--- config.mk ---
export PLATFORM = asap7
export DESIGN_NAME = mul_i4_o4_err_monitor
export DESIGN_NICKNAME = d
export VERILOG_FILES = /design/src/rtl/mul_i4_o4_err_monitor.sv
export SDC_FILE = /design/constraint.sdc
export NUM_CORES = 1
export LEC_CHECK = 0
export BUFFER_PORTS_ARGS = -buffer_cell BUFx2_ASAP7_75t_R
export CAP_MARGIN = 0
export CORE_UTILIZATION = 40
export CORNER = TC
export DETAILED_ROUTE_END_ITERATION = 8
export PLACE_DENSITY_LB_ADDON = 0.2
export SYNTH_ARGS = -nofsm -noshare
export SYNTH_HDL_FRONTEND = slang
export SYNTH_SLANG_ARGS = --single-unit
--- constraint.sdc ---
# times in ps, capacitances in fF
create_clock -name clk -period 550 [get_ports clk]
set_input_delay 82.5 -clock clk [delete_from_list [all_inputs] [get_ports clk]]
set_output_delay 82.5 -clock clk [all_outputs]
set_load 2 [all_outputs]
--- src/rtl/mul_i4_o4_err_monitor.sv ---
// Sweeps all 16 input vectors of a 2x2 approximate multiplier and accumulates error statistics against the exact product.
// Latency: done pulses 17 cycles after start is sampled; start is ignored outside IDLE, approx_out is sampled combinationally every SWEEP cycle.
module mul_i4_o4_err_monitor #(
  parameter int ET = 2
) (
  input  logic       clk,
  input  logic       rst,
  input  logic       start,
  input  logic [3:0] approx_out,
  output logic [3:0] stim,
  output logic       busy,
  output logic       done,
  output logic [3:0] max_err,
  output logic [7:0] err_sum,
  output logic [4:0] viol_cnt,
  output logic [3:0] first_fail,
  output logic       fail_seen,
  output logic       pass
);

  typedef enum logic [1:0] {
    IDLE  = 2'd0,
    SWEEP = 2'd1,
    DONE  = 2'd2
  } state_t;

  localparam logic [31:0] ET_U = ET;

  state_t     state;
  logic [3:0] exact;
  logic [3:0] err;
  logic       viol;

  // Operands are 2 bits each, so the product (max 9) always fits in 4 bits.
  assign exact = {2'b00, stim[1:0]} * {2'b00, stim[3:2]};
  assign err   = (exact >= approx_out) ? (exact - approx_out) : (approx_out - exact);
  assign viol  = ({28'd0, err} > ET_U);

  assign busy = (state == SWEEP);
  assign done = (state == DONE);
  assign pass = (viol_cnt == 5'd0);

  always_ff @(posedge clk) begin
    if (rst) begin
      state      <= IDLE;
      stim       <= 4'd0;
      max_err    <= 4'd0;
      err_sum    <= 8'd0;
      viol_cnt   <= 5'd0;
      first_fail <= 4'd0;
      fail_seen  <= 1'b0;
    end else begin
      case (state)
        IDLE: begin
          if (start) begin
            state      <= SWEEP;
            stim       <= 4'd0;
            max_err    <= 4'd0;
            err_sum    <= 8'd0;
            viol_cnt   <= 5'd0;
            first_fail <= 4'd0;
            fail_seen  <= 1'b0;
          end
        end
        SWEEP: begin
          if (err > max_err) max_err <= err;
          err_sum <= err_sum + {4'd0, err};
          if (viol) begin
            viol_cnt <= viol_cnt + 5'd1;
            if (!fail_seen) begin
              first_fail <= stim;
              fail_seen  <= 1'b1;
            end
          end
          // stim wraps 15 -> 0 on its own as the sweep ends.
          stim <= stim + 4'd1;
          if (stim == 4'd15) state <= DONE;
        end
        DONE:    state <= IDLE;
        default: state <= IDLE;
      endcase
    end
  end

endmodule

==> impl_table.tex, run 1 <==
\begin{tabular}{lr}
\hline
Metric & Value \\
\hline
\multicolumn{2}{l}{\textbf{Setup path}} \\
\quad Count of cells along the worst register-to-register path & 14 \\
\quad Capturing point of the worst reg2reg path & err\_sum[5]\$\_SDFFE\_PP0P\_ \\
\quad WP data arrival & 589 ps \\
\quad Critical R2R Launch & stim[2]\$\_SDFFE\_PP0P\_ \\
\quad Required time of the critical path & 607 ps \\
\quad Endpoint kind of the worst setup timing path & flop \\
\quad Startpoint class of the critical path & flop \\
\quad Category of the critical setup timing path & flop to flop \\
\quad Register-to-Register Setup Slack & 18 ps \\
\quad Maximum fanout along the worst path & 7 \\
\multicolumn{2}{l}{\textbf{Final layout}} \\
\quad Commonest non-fill, non-tap cells in the layout & INVx1\_ASAP7\_75t\_R, BUFx2\_ASAP7\_75t\_R, DFFHQNx1\_ASAP7\_75t\_R \\
\quad Most frequent standard cell in the layout excluding fill and tap cells & INVx1\_ASAP7\_75t\_R \\
\quad Net count, final & about 300 \\
\quad Area growth from synthesis to final layout & 13.0\% \\
\quad Fill count & 427 \\
\quad Post-layout instance area & 35.4 sq um \\
\quad Multi-input combinational cell area & 19.9 sq um \\
\quad FF+latch area & 8.16 sq um \\
\quad \# diodes & 0 \\
\quad Share of final-layout standard cells stronger than drive strength 1 & 0.365 \\
\multicolumn{2}{l}{\textbf{Power}} \\
\quad Maximum vdd ir drop & 0.00111 V \\
\quad Static Leak & 30.9 nW \\
\quad Power density over the cells & $\sim$3600 nW/um\^{}2 \\
\multicolumn{2}{l}{\textbf{Flow run}} \\
\quad Max Cap Viol & 0 \\
\multicolumn{2}{l}{\textbf{Synthesis}} \\
\quad Per-instance average area after synthesis & 0.119 sq um \\
\quad Post-Syn Instances & 262 \\
\quad Synth unique cells & 39 \\
\quad Post-synth top area share & 0.261 \\
\quad Most area-consuming cells after synthesis & DFFHQNx1\_ASAP7\_75t\_R, INVx1\_ASAP7\_75t\_R, AO21x1\_ASAP7\_75t\_R \\
\quad Number of register bits inferred by synthesis & 28 \\
\quad Post-Syn Nets & 272 \\
\quad YS warnings & 1 \\
\quad Sequential share of the synthesized area & 0.261 \\
\quad Cell type with the largest total area after synthesis & DFFHQNx1\_ASAP7\_75t\_R \\
\quad Post-synth design cell area & 31.3 sq um \\
\multicolumn{2}{l}{\textbf{Clock tree}} \\
\quad Clock Sink Count & 28 \\
\quad Clock buffers created by TritonCTS & 3 \\
\quad Clock slew at the register clock pins of the worst setup and hold paths & 48 ps \\
\quad Clock Tree Buf Depth & 2 \\
\quad Number of cells upsized or downsized after cts & 0 \\
\quad TritonCTS clock tree & built \\
\quad H-tree lvl count & 1 \\
\quad Setup Buffers After CTS & 0 \\
\quad Root buf cell & BUFx2\_ASAP7\_75t\_R \\
\quad Hold-fix buffers at CTS & 0 \\
\quad Source-to-sink clock delay at the later pin of the worst-skew pair & 53 ps \\
\multicolumn{2}{l}{\textbf{Placement}} \\
\quad Detailed-placement wirelength estimate & a little under 500 microns \\
\quad Placer Congestion & between 0.5 and 0.6 \\
\quad Total of buffers placed on input and output ports & 35 \\
\quad Cell area reported after detailed placement & 35.1 sq um \\
\multicolumn{2}{l}{\textbf{Timing}} \\
\quad Worst-Margin Slew & between 100 and 150 ps \\
\quad Share of the cycle needed by the critical path after routing & 0.967 \\
\quad Endpoints failing hold & 0 \\
\quad Pins over their slew limit & 0 \\
\quad Fmax achieved & between 1500 and 2000 MHz \\
\quad RSZ-0062 raised after global routing & no \\
\quad Total negative setup slack & 0 ps \\
\quad Final worst path period need & 532 ps \\
\quad Clock skew after layout & 5.68 ps \\
\quad Final number of setup-violating endpoints & 0 \\
\quad Relative slew margins & 0.598 \\
\multicolumn{2}{l}{\textbf{Route}} \\
\quad Routed vias/inst & 6.92 \\
\quad DR DRC count & 0 \\
\quad ANT nets after route & 0 \\
\quad Post-detailed-routing wire length & approximately 630 microns \\
\quad Via count of the routed design & 2470 \\
\quad Number of design-rule violations left by the first detailed-router iteration & 84 \\
\quad Detailed-routing iteration count for the pre-antenna-repair pass & 4 \\
\quad Average wire per standard cell & 1.75 microns \\
\multicolumn{2}{l}{\textbf{Global route}} \\
\quad Number of global-route vias before repair & around 2.3k \\
\quad Largest net degree at the start of global routing & 19 \\
\quad GRT overflow & 0 \\
\quad Global-route usage over all layers & 0.0633 \\
\quad Global-route wire length before repair & 1010 microns \\
\multicolumn{2}{l}{\textbf{Min path}} \\
\quad Endpoint of the worst hold path & first\_fail[0]\$\_SDFFE\_PP0P\_ \\
\quad Type of the most critical hold path & input pin to flop \\
\quad Number of instances on the worst hold path & 2 \\
\quad Launch point of the worst hold path & rst \\
\multicolumn{2}{l}{\textbf{Status}} \\
\quad Result of the run & finished, final reports clean \\
\multicolumn{2}{l}{\textbf{Floorplanning}} \\
\quad Number of cell rows & 32 \\
\quad Full die area & 118 sq um \\
\quad Initial core utilization & 0.412 \\
\quad Height of the die & around 11 microns \\
\quad Num ports & 36 \\
\quad DIE WIDTH & 10.8 microns \\
\quad Core Footprint & 76.0 sq um \\
\hline
\end{tabular}
through the flow:
stage	cells	power (mW)	hold slack [ps]	utilization	setup WS, ps
6_report	357	0.126	60.8	0.465	18.2
3_5_place_dp	353	0.101	66.2	0.461	19.7
3_3_place_gp	353	0.101	66.1	0.461	27.5
4_1_cts	357	0.126	59.4	0.465	18.2
5_1_grt	357	0.130	60.6	0.465	3.22
2_1_floorplan	262	0.0951	64.3	-	2.12
where the power goes:
group	internal (mW)	switching, mW
Clock	0.00899	0.0189
Combinational	0.0142	0.0192
Sequential	0.0624	0.00214
synth_stat cells:
cell and instances:
AO21x1_ASAP7_75t_R 17, AND5x1_ASAP7_75t_R 5, NAND3x1_ASAP7_75t_R 1, NOR2x1_ASAP7_75t_R 15
AND2x4_ASAP7_75t_R 1, AO31x2_ASAP7_75t_R 2, OR4x1_ASAP7_75t_R 9, NOR3x1_ASAP7_75t_R 3
OR2x4_ASAP7_75t_R 1, AOI21x1_ASAP7_75t_R 8, XNOR2x2_ASAP7_75t_R 3, BUFx6f_ASAP7_75t_R 4
OAI22x1_ASAP7_75t_R 2, AND2x2_ASAP7_75t_R 8, AND4x1_ASAP7_75t_R 8, NAND2x1_ASAP7_75t_R 9
OR3x2_ASAP7_75t_R 1, AO22x1_ASAP7_75t_R 5, BUFx2_ASAP7_75t_R 12, OA31x2_ASAP7_75t_R 3
OR2x2_ASAP7_75t_R 7, OAI21x1_ASAP7_75t_R 3, AO221x2_ASAP7_75t_R 2, OR3x1_ASAP7_75t_R 9
AO32x1_ASAP7_75t_R 5, DFFHQNx1_ASAP7_75t_R 28, AOI211x1_ASAP7_75t_R 2, AOI221x1_ASAP7_75t_R 1
OA33x2_ASAP7_75t_R 1, MAJx2_ASAP7_75t_R 4, FAx1_ASAP7_75t_R 3, OA22x2_ASAP7_75t_R 2
OA21x2_ASAP7_75t_R 11, AO221x1_ASAP7_75t_R 2, OA211x2_ASAP7_75t_R 11, INVx1_ASAP7_75t_R 41
AND3x1_ASAP7_75t_R 11, OR5x1_ASAP7_75t_R 1, AO211x2_ASAP7_75t_R 1
layer usage:
metal / up-vias / GRT usage / wire length [microns]
M2: 1339 / 0.139 / 257
M6: 0 / 0 / 0
M3: 114 / 0.135 / 312
M1: 994 / - / -
M5: 0 / 0.0146 / 17
M7: - / 0 / 0
M4: 23 / 0.0164 / 38
kinds of logic after synthesis:
group | synth area share
AO/OA/AOI/OAI | 0.309
XOR/XNOR | 0.0154
adder cells (fa/ha/maj) | 0.0363
buffers and inverters | 0.104
flip-flops | 0.261
AND/OR/NAND/NOR | 0.275
critical path: stages, from the launching register on:
cell and delay (ps):
DFFHQNx1_ASAP7_75t_R 74, OR2x2_ASAP7_75t_R 39, AND2x2_ASAP7_75t_R 26, INVx1_ASAP7_75t_R 19, FAx1_ASAP7_75t_R 29, OA211x2_ASAP7_75t_R 45
OR3x1_ASAP7_75t_R 41, AND3x1_ASAP7_75t_R 23, AO21x1_ASAP7_75t_R 31, INVx2_ASAP7_75t_R 19, FAx1_ASAP7_75t_R 28, MAJx2_ASAP7_75t_R 38
OA33x2_ASAP7_75t_R 49, OA211x2_ASAP7_75t_R 38, AO221x2_ASAP7_75t_R 35
worst max-delay path by stage:
stage	slack [ps]	from	end	cells past startpoint
after detailed placement	20	stim[2]$_SDFFE_PP0P_	err_sum[6]$_SDFFE_PP0P_	14
after global routing	3	stim[2]$_SDFFE_PP0P_	err_sum[5]$_SDFFE_PP0P_	14
after floorplan	2	stim[2]$_SDFFE_PP0P_	err_sum[6]$_SDFFE_PP0P_	15
after global placement	28	stim[2]$_SDFFE_PP0P_	err_sum[5]$_SDFFE_PP0P_	14
after CTS	18	stim[2]$_SDFFE_PP0P_	err_sum[5]$_SDFFE_PP0P_	14
final	18	stim[2]$_SDFFE_PP0P_	err_sum[5]$_SDFFE_PP0P_	14
sequential cells by signal, indices dropped and copies added (netlist names):
name	count
err_sum	8
viol_cnt	5
first_fail	4
max_err	4
stim	4
state	2
fail_seen	1
final cells by class:
class,count,share of cell area
multi-input combinational,177,0.564
timing repair buffer,43,0.0919
sequential,28,0.231
tap,64,0.0527
inverter,41,0.0515
clock buffer,4,0.00948
Note: power is estimated with default switching activity, not from simulation.
==> run 2, diff against run 1 <==
--- a/config.mk
+++ b/config.mk
@@ -7,10 +7,12 @@
 export LEC_CHECK = 0
 export BUFFER_PORTS_ARGS = -buffer_cell BUFx2_ASAP7_75t_R
 export CAP_MARGIN = 0
+export CORE_MARGIN = 1
 export CORE_UTILIZATION = 40
 export CORNER = TC
 export DETAILED_ROUTE_END_ITERATION = 8
 export PLACE_DENSITY_LB_ADDON = 0.2
+export REMOVE_ABC_BUFFERS = 1
 export SYNTH_ARGS = -nofsm -noshare
 export SYNTH_HDL_FRONTEND = slang
 export SYNTH_SLANG_ARGS = --single-unit
==> impl_table.tex, run 2 (synthesis gave the netlist of run 1 again) <==
\begin{tabular}{lr}
\hline
Metric & Value \\
\hline
\multicolumn{2}{l}{\textbf{Setup path}} \\
\quad Register-to-Register Setup Slack & 33 ps (+15 ps) \\
\quad Endpoint kind of the worst setup timing path & flop \\
\quad Largest incremental delay on the critical path & 61 ps (-13 ps) \\
\quad Count of cells along the worst register-to-register path & 16 (+2) \\
\quad Slowest CP cell & DFFHQNx1\_ASAP7\_75t\_R \\
\quad WP data arrival & 558 ps (-31 ps) \\
\quad Worst setup startpoint & stim[2]\$\_SDFFE\_PP0P\_ \\
\quad Last element of the critical path & err\_sum[6]\$\_SDFFE\_PP0P\_ \\
\quad Category of the critical setup timing path & flop to flop \\
\quad Required time of the critical path & 592 ps (-16 ps) \\
\quad Capturing point of the worst reg2reg path & err\_sum[6]\$\_SDFFE\_PP0P\_ \\
\quad Critical R2R Launch & stim[2]\$\_SDFFE\_PP0P\_ \\
\quad Ordered list of cells on the worst path & BUFx3, OR2x2, AND2x2, INVx1, FAx1, OA211x2, OR3x1, BUFx3, NAND2x1, AO21x1, INVx1, FAx1, MAJx2, OA33x2, OA211x2, AO221x2 \\
\quad Kind of cell adding the most delay to the critical path & compound AO/OA/AOI/OAI gates \\
\quad CP Depth & 16 (+2) \\
\quad Maximum fanout along the worst path & 7 (unchanged) \\
\quad Startpoint class of the critical path & flop \\
\quad Critical path buffer and inverter count & 4 (+2) \\
\multicolumn{2}{l}{\textbf{Final layout}} \\
\quad Flip-flop count of the largest register after layout & 8 (unchanged) \\
\quad Commonest non-fill, non-tap cells in the layout & INVx1\_ASAP7\_75t\_R, BUFx2\_ASAP7\_75t\_R, DFFHQNx1\_ASAP7\_75t\_R \\
\quad Top flop regs & err\_sum (8), viol\_cnt (5) \\
\quad \# diodes & 0 (unchanged) \\
\quad Area growth from synthesis to final layout & 13.6\% \\
\quad Net count, final & 307 (+0.99\%) \\
\quad Register with the most flip-flops & err\_sum \\
\quad Most frequent standard cell in the layout excluding fill and tap cells & INVx1\_ASAP7\_75t\_R \\
\quad Share of final-layout standard cells stronger than drive strength 1 & 0.365 (about the same) \\
\multicolumn{2}{l}{\textbf{Global route}} \\
\quad Largest net degree at the start of global routing & 22 (+3) \\
\quad Global-route wire length before repair & 1070 microns (+5.5\%) \\
\quad Global-route usage over all layers & 0.0673 (+0.00399) \\
\quad GRT overflow & 0 (unchanged) \\
\quad Number of global-route vias before repair & 2351 (+3.0\%) \\
\multicolumn{2}{l}{\textbf{Timing}} \\
\quad Final worst path period need & 517 ps (-14.9 ps) \\
\quad Clock skew after layout & 5.46 ps (-0.227 ps) \\
\quad Worst-Margin Slew & 144 ps (+15.6 ps) \\
\quad Pins over their slew limit & 0 (unchanged) \\
\quad Relative slew margins & 0.549 (-0.0488) \\
\quad RSZ-0062 raised after global routing & no \\
\quad Share of the cycle needed by the critical path after routing & 0.940 (-0.0270) \\
\quad Endpoints failing hold & 0 (unchanged) \\
\quad Total negative setup slack & 0 ps (unchanged) \\
\quad Final number of setup-violating endpoints & 0 (unchanged) \\
\quad Fmax achieved & 1930 MHz (+2.9\%) \\
\quad Minimum setup slack in the final design & 33.1 ps (+14.9 ps) \\
\multicolumn{2}{l}{\textbf{Floorplanning}} \\
\quad Full die area & 118 sq um (unchanged) \\
\quad DIE WIDTH & 10.8 microns (unchanged) \\
\quad Height of the die & 10.8 microns (unchanged) \\
\quad Num ports & 36 (unchanged) \\
\quad Number of cell rows & 32 (unchanged) \\
\quad Initial core utilization & 0.412 (unchanged) \\
\quad Core Footprint & 76.0 sq um (unchanged) \\
\multicolumn{2}{l}{\textbf{Power}} \\
\quad Internal Pwr Total & 85.7 uW (+0.17\%) \\
\quad Power density over the cells & 3540 nW/um\^{}2 (-0.54\%) \\
\quad Switching power as a share of total power & 0.318 (-0.00153) \\
\quad Maximum vdd ir drop & 0.000978 V (-12\%) \\
\quad Power share of the combinational group & 0.267 (about the same) \\
\quad Static Leak & 31.2 nW (+1.2\%) \\
\quad Clock Power Share & 0.220 (-0.002) \\
\quad Sequential power share & 0.513 (about the same) \\
\quad Net switching power figure & 40.1 uW (-0.53\%) \\
\multicolumn{2}{l}{\textbf{Placement}} \\
\quad Total of buffers placed on input and output ports & 35 (unchanged) \\
\quad Post-placement setup slack & 36.3 ps (+16.7 ps) \\
\quad Detailed-placement wirelength estimate & 497 microns (+2.0\%) \\
\quad Placer Congestion & 0.536 (+5.4\%) \\
\multicolumn{2}{l}{\textbf{Clock tree}} \\
\quad Hold-fix buffers at CTS & 0 (unchanged) \\
\quad H-tree lvl count & 1 (unchanged) \\
\quad TritonCTS clock tree & built \\
\quad Clock slew at the register clock pins of the worst setup and hold paths & 48 ps (about the same) \\
\quad Source-to-sink clock delay at the later pin of the worst-skew pair & 54 ps (about the same) \\
\quad Root buf cell & BUFx2\_ASAP7\_75t\_R \\
\quad Clock buffers created by TritonCTS & 3 (unchanged) \\
\quad Setup Buffers After CTS & 0 (unchanged) \\
\quad Clock Tree Buf Depth & 2 (unchanged) \\
\quad Number of cells upsized or downsized after cts & 0 (unchanged) \\
\quad Clock Sink Count & 28 (unchanged) \\
\multicolumn{2}{l}{\textbf{Route}} \\
\quad Number of design-rule violations left by the first detailed-router iteration & 54 (-36\%) \\
\quad Post-detailed-routing wire length & 650 microns (+3.8\%) \\
\quad Detailed-routing iteration count for the pre-antenna-repair pass & 4 (unchanged) \\
\quad Average wire per standard cell & 1.81 microns (+3.0\%) \\
\quad ANT nets after route & 0 (unchanged) \\
\quad DR DRC count & 0 (unchanged) \\
\quad Routed vias/inst & 6.88 (-0.63\%) \\
\quad Via count of the routed design & 2475 (+0.20\%) \\
\multicolumn{2}{l}{\textbf{Min path}} \\
\quad Type of the most critical hold path & input pin to flop \\
\quad Number of instances on the worst hold path & 2 (unchanged) \\
\quad Launch point of the worst hold path & rst \\
\multicolumn{2}{l}{\textbf{Flow run}} \\
\quad Max Cap Viol & 0 (unchanged) \\
\multicolumn{2}{l}{\textbf{Status}} \\
\quad Result of the run & finished, final reports clean \\
\hline
\end{tabular}
==> run 2: cell count changes in the layout (fill, tap and decap cells not counted) <==
cell,before,now
BUFx3_ASAP7_75t_R,8,11
INVx1_ASAP7_75t_R,39,41
INVx2_ASAP7_75t_R,2,0
OR2x4_ASAP7_75t_R,0,1
OR2x6_ASAP7_75t_R,1,0
==> run 2: layout make-up <==
type	count	area (sq um)
clock buffers	4	0.335
multi-input cells	177	19.9
flip-flops and latches	28	8.16
fillers	434	40.5
repair buffers	46	3.51
well taps	64	1.87
inverters	41	1.79
==> run 2: metal layers <==
layer / global-route usage / share of wire / routed length [microns]
M4: 0.0204 / 0.071 / 46
M2: 0.155 / 0.42 / 272
M6: 0 / 0 / 0
M3: 0.136 / 0.49 / 317
M5: 0.0142 / 0.020 / 13
M7: 0 / 0 / 0
==> run 2: worst reg2reg max path: stages, from the launching register on <==
cell and delay, ps:
DFFHQNx1_ASAP7_75t_R 61, BUFx3_ASAP7_75t_R 28, OR2x2_ASAP7_75t_R 26, AND2x2_ASAP7_75t_R 22
INVx1_ASAP7_75t_R 19, FAx1_ASAP7_75t_R 29, OA211x2_ASAP7_75t_R 46, OR3x1_ASAP7_75t_R 33
BUFx3_ASAP7_75t_R 23, NAND2x1_ASAP7_75t_R 14, AO21x1_ASAP7_75t_R 25, INVx1_ASAP7_75t_R 17
FAx1_ASAP7_75t_R 35, MAJx2_ASAP7_75t_R 36, OA33x2_ASAP7_75t_R 36, OA211x2_ASAP7_75t_R 33
AO221x2_ASAP7_75t_R 22
==> run 2: how the worst min path moves through the flow <==
stage	to
after global routing	first_fail[2]$_SDFFE_PP0P_
after global placement	first_fail[0]$_SDFFE_PP0P_
after floorplan	first_fail[0]$_SDFFE_PP0P_
final	first_fail[0]$_SDFFE_PP0P_
after CTS	first_fail[0]$_SDFFE_PP0P_
after detailed placement	first_fail[0]$_SDFFE_PP0P_
==> run 2: power by group through the flow <==
stage / Sequential, mW / Combinational, mW / Clock, mW
2_1_floorplan: 0.0674 / 0.0246 / 0
3_3_place_gp: 0.0673 / 0.0336 / 0
3_5_place_dp: 0.0673 / 0.0337 / 0
4_1_cts: 0.0645 / 0.0337 / 0.0286
5_1_grt: 0.0647 / 0.0354 / 0.0300
6_report: 0.0645 / 0.0337 / 0.0276
==> run 2: through the flow <==
stage,cell area (sq um),power [mW],utilization,std cells,hold slack (ps)
final,35.6,0.126,0.468,360,59.7
after detailed placement,35.2,0.101,0.463,356,66.4
after floorplan,29.8,0.0920,-,246,63.3
after CTS,35.6,0.127,0.468,360,59.5
after global routing,35.6,0.130,0.468,360,60.0
after global placement,35.2,0.101,0.463,356,66.7
==> run 3, diff against run 2 <==
--- a/config.mk
+++ b/config.mk
@@ -8,11 +8,10 @@
 export BUFFER_PORTS_ARGS = -buffer_cell BUFx2_ASAP7_75t_R
 export CAP_MARGIN = 0
 export CORE_MARGIN = 1
-export CORE_UTILIZATION = 40
+export CORE_UTILIZATION = 36
 export CORNER = TC
 export DETAILED_ROUTE_END_ITERATION = 8
 export PLACE_DENSITY_LB_ADDON = 0.2
-export REMOVE_ABC_BUFFERS = 1
 export SYNTH_ARGS = -nofsm -noshare
 export SYNTH_HDL_FRONTEND = slang
 export SYNTH_SLANG_ARGS = --single-unit
==> impl_table.tex, run 3 (synthesis gave the netlist of run 1 again) <==
\begin{tabular}{lr}
\hline
Metric & Value \\
\hline
\multicolumn{2}{l}{\textbf{Timing}} \\
\quad Minimum setup slack in the final design & 25.5 ps (-7.53 ps) \\
\quad Relative slew margins & 0.599 (+0.0498) \\
\quad RSZ-0062 raised after global routing & no \\
\quad Share of the cycle needed by the critical path after routing & 0.954 (+0.0137) \\
\quad Final number of setup-violating endpoints & 0 (unchanged) \\
\quad Pins over their slew limit & 0 (unchanged) \\
\quad Endpoints failing hold & 0 (unchanged) \\
\quad Final worst path period need & 524 ps (+7.53 ps) \\
\quad Worst-Margin Slew & 128 ps (-15.9 ps) \\
\quad Total negative setup slack & 0 ps (unchanged) \\
\quad Fin Hold WS & 59.7 ps (-0.00790 ps) \\
\quad Clock skew after layout & 4.93 ps (-0.528 ps) \\
\quad Fmax achieved & 1910 MHz (-1.4\%) \\
\multicolumn{2}{l}{\textbf{Setup path}} \\
\quad Capturing point of the worst reg2reg path & err\_sum[6]\$\_SDFFE\_PP0P\_ \\
\quad Register-to-Register Setup Slack & 26 ps (-8 ps) \\
\quad Ordered list of cells on the worst path & OR2x2, AND2x2, INVx1, FAx1, OA211x2, OR3x1, AND3x1, AO21x1, INVx2, FAx1, MAJx2, OA33x2, OA211x2, AO221x2 \\
\quad Maximum fanout along the worst path & 7 (unchanged) \\
\quad Critical R2R Launch & stim[2]\$\_SDFFE\_PP0P\_ \\
\quad Required time of the critical path & 608 ps (+17 ps) \\
\quad Largest incremental delay on the critical path & 76 ps (+15 ps) \\
\quad WP data arrival & 583 ps (+24 ps) \\
\quad Endpoint kind of the worst setup timing path & flop \\
\quad Startpoint class of the critical path & flop \\
\quad Count of cells along the worst register-to-register path & 14 (-2) \\
\quad Slowest CP cell & DFFHQNx1\_ASAP7\_75t\_R \\
\quad Category of the critical setup timing path & flop to flop \\
\multicolumn{2}{l}{\textbf{Power}} \\
\quad Switching power as a share of total power & 0.333 (+0.0145) \\
\quad Internal Pwr Total & 83.4 uW (-2.8\%) \\
\quad Sequential power share & 0.517 (+0.004) \\
\quad Static Leak & 31.1 nW (-0.47\%) \\
\quad Clock Power Share & 0.213 (-0.007) \\
\quad Maximum vdd ir drop & 0.000900 V (-8.0\%) \\
\quad Power density over the cells & 3510 nW/um\^{}2 (-0.84\%) \\
\quad Power share of the combinational group & 0.270 (+0.003) \\
\quad Net switching power figure & 41.6 uW (+3.9\%) \\
\multicolumn{2}{l}{\textbf{Route}} \\
\quad DR DRC count & 0 (unchanged) \\
\quad ANT nets after route & 0 (unchanged) \\
\quad Detailed-routing iteration count for the pre-antenna-repair pass & 2 (-2) \\
\quad M4 layer wire length in the routed design & 39 microns (-15\%) \\
\quad Routed wl M3 & 320 microns (+0.95\%) \\
\quad Routed vias/inst & 6.83 (-0.71\%) \\
\quad Via count of the routed design & 2478 (+0.12\%) \\
\quad Total routed wire length on the M2 layer & 279 microns (+2.6\%) \\
\quad Average wire per standard cell & 1.81 microns (+0.24\%) \\
\quad Number of design-rule violations left by the first detailed-router iteration & 74 (+37\%) \\
\quad Post-detailed-routing wire length & 657 microns (+1.1\%) \\
\multicolumn{2}{l}{\textbf{Final layout}} \\
\quad Net count, final & 306 (-0.33\%) \\
\quad Area growth from synthesis to final layout & 13.8\% \\
\quad Flip-flop count of the largest register after layout & 8 (unchanged) \\
\quad Fill count & 439 (+1.2\%) \\
\quad Multi-input combinational cell area & 19.9 sq um (+0.29\%) \\
\quad FF+latch area & 8.16 sq um (unchanged) \\
\quad Share of final-layout standard cells stronger than drive strength 1 & 0.369 (+0.00463) \\
\quad Top flop regs & err\_sum (8), viol\_cnt (5) \\
\quad Register with the most flip-flops & err\_sum \\
\quad Most frequent standard cell in the layout excluding fill and tap cells & INVx1\_ASAP7\_75t\_R \\
\quad Commonest non-fill, non-tap cells in the layout & INVx1\_ASAP7\_75t\_R, BUFx2\_ASAP7\_75t\_R, DFFHQNx1\_ASAP7\_75t\_R \\
\quad \# diodes & 0 (unchanged) \\
\multicolumn{2}{l}{\textbf{Global route}} \\
\quad Global-route usage over all layers & 0.0637 (-0.00353) \\
\quad Number of global-route vias before repair & 2321 (-1.3\%) \\
\quad Largest net degree at the start of global routing & 19 (-14\%) \\
\quad Global-route wire length before repair & 1060 microns (-0.37\%) \\
\quad GRT overflow & 0 (unchanged) \\
\multicolumn{2}{l}{\textbf{Placement}} \\
\quad Detailed-placement wirelength estimate & 505 microns (+1.5\%) \\
\quad Total of buffers placed on input and output ports & 35 (unchanged) \\
\quad Post-placement setup slack & 28.6 ps (-7.75 ps) \\
\quad Placer Congestion & 0.512 (-4.5\%) \\
\multicolumn{2}{l}{\textbf{Clock tree}} \\
\quad Source-to-sink clock delay at the later pin of the worst-skew pair & 55 ps (about the same) \\
\quad Clock buffers created by TritonCTS & 3 (unchanged) \\
\quad Clock Tree Buf Depth & 2 (unchanged) \\
\quad Hold-fix buffers at CTS & 0 (unchanged) \\
\quad TritonCTS clock tree & built \\
\quad Clock slew at the register clock pins of the worst setup and hold paths & 53 ps (+5 ps) \\
\quad Setup Buffers After CTS & 0 (unchanged) \\
\quad Number of cells upsized or downsized after cts & 0 (unchanged) \\
\quad Clock Sink Count & 28 (unchanged) \\
\quad H-tree lvl count & 1 (unchanged) \\
\quad Root buf cell & BUFx2\_ASAP7\_75t\_R \\
\multicolumn{2}{l}{\textbf{Floorplanning}} \\
\quad Core Footprint & 85.3 sq um (+12\%) \\
\quad Full die area & 128 sq um (+9.0\%) \\
\quad Height of the die & 11.3 microns (+4.4\%) \\
\quad Num ports & 36 (unchanged) \\
\quad DIE WIDTH & 11.3 microns (+4.4\%) \\
\quad Initial core utilization & 0.367 (-0.0445) \\
\quad Number of cell rows & 34 (+6.3\%) \\
\multicolumn{2}{l}{\textbf{Min path}} \\
\quad Type of the most critical hold path & input pin to flop \\
\quad Launch point of the worst hold path & rst \\
\quad Endpoint of the worst hold path & first\_fail[1]\$\_SDFFE\_PP0P\_ \\
\quad Number of instances on the worst hold path & 2 (unchanged) \\
\multicolumn{2}{l}{\textbf{Status}} \\
\quad Result of the run & finished, final reports clean \\
\multicolumn{2}{l}{\textbf{Flow run}} \\
\quad Max Cap Viol & 0 (unchanged) \\
\hline
\end{tabular}
run 3: changes by cell type in the layout (fill, tap and decap cells not counted):
| cell | previous run | this run |
|---|---|---|
| INVx1_ASAP7_75t_R | 41 | 39 |
| INVx2_ASAP7_75t_R | 0 | 2 |
| BUFx4f_ASAP7_75t_R | 1 | 0 |
| INVx3_ASAP7_75t_R | 0 | 1 |
| OR2x6_ASAP7_75t_R | 0 | 1 |
| OR2x4_ASAP7_75t_R | 1 | 0 |
| BUFx3_ASAP7_75t_R | 11 | 10 |
run 3: final cells by class:
class,instances,area share
Sequential cell,28,0.229
Inverter,41,0.0511
Multi-Input combinational cell,177,0.560
Clock buffer,3,0.00614
Clock inverter,1,0.00205
Tap cell,68,0.0556
Timing Repair Buffer,45,0.0962
run 3: worst max-delay path by stage:
stage,start,end,slack (ps),depth (start not counted)
after global routing,stim[2]$_SDFFE_PP0P_,err_sum[6]$_SDFFE_PP0P_,5,14
after floorplan,stim[2]$_SDFFE_PP0P_,err_sum[6]$_SDFFE_PP0P_,2,15
after CTS,stim[2]$_SDFFE_PP0P_,err_sum[6]$_SDFFE_PP0P_,25,14
after detailed placement,stim[2]$_SDFFE_PP0P_,err_sum[5]$_SDFFE_PP0P_,29,14
final,stim[2]$_SDFFE_PP0P_,err_sum[6]$_SDFFE_PP0P_,26,14
after global placement,stim[2]$_SDFFE_PP0P_,err_sum[5]$_SDFFE_PP0P_,35,14
run 3: worst max-delay path: cells and delay by family, from the launching register on:
kind | cells | cell delay (ps)
DFF | 1 | 76
and+or+nand+nor | 4 | 129
buffers and inverters | 2 | 35
adders and majority gates | 3 | 92
AOI/OAI and AO/OA | 5 | 193
run 3: through the flow:
stage | instance area, sq um | power [mW] | utilization | cells
final | 35.6 | 0.125 | 0.418 | 363
after global routing | 35.6 | 0.129 | 0.418 | 363
after CTS | 35.6 | 0.126 | 0.418 | 363
after detailed placement | 35.3 | 0.101 | 0.415 | 359
after global placement | 35.3 | 0.101 | 0.415 | 359
after floorplan | 31.4 | 0.0951 | - | 262
run 3: power by group through the flow:
stage,clock (mW),sequential (mW),combinational [mW]
floorplan,0,0.0669,0.0282
global placement,0,0.0674,0.0338
detailed placement,0,0.0674,0.0338
CTS,0.0273,0.0646,0.0339
global route,0.0287,0.0648,0.0355
finish,0.0267,0.0646,0.0338
run 3: routing by layer:
metal | track usage | vias up | part of all wire
M1 | - | 998 | -
M2 | 0.147 | 1367 | 0.42
M3 | 0.131 | 95 | 0.49
M4 | 0.0154 | 18 | 0.059
M5 | 0.0147 | 0 | 0.026
M6 | 0 | 0 | 0
M7 | 0 | - | 0
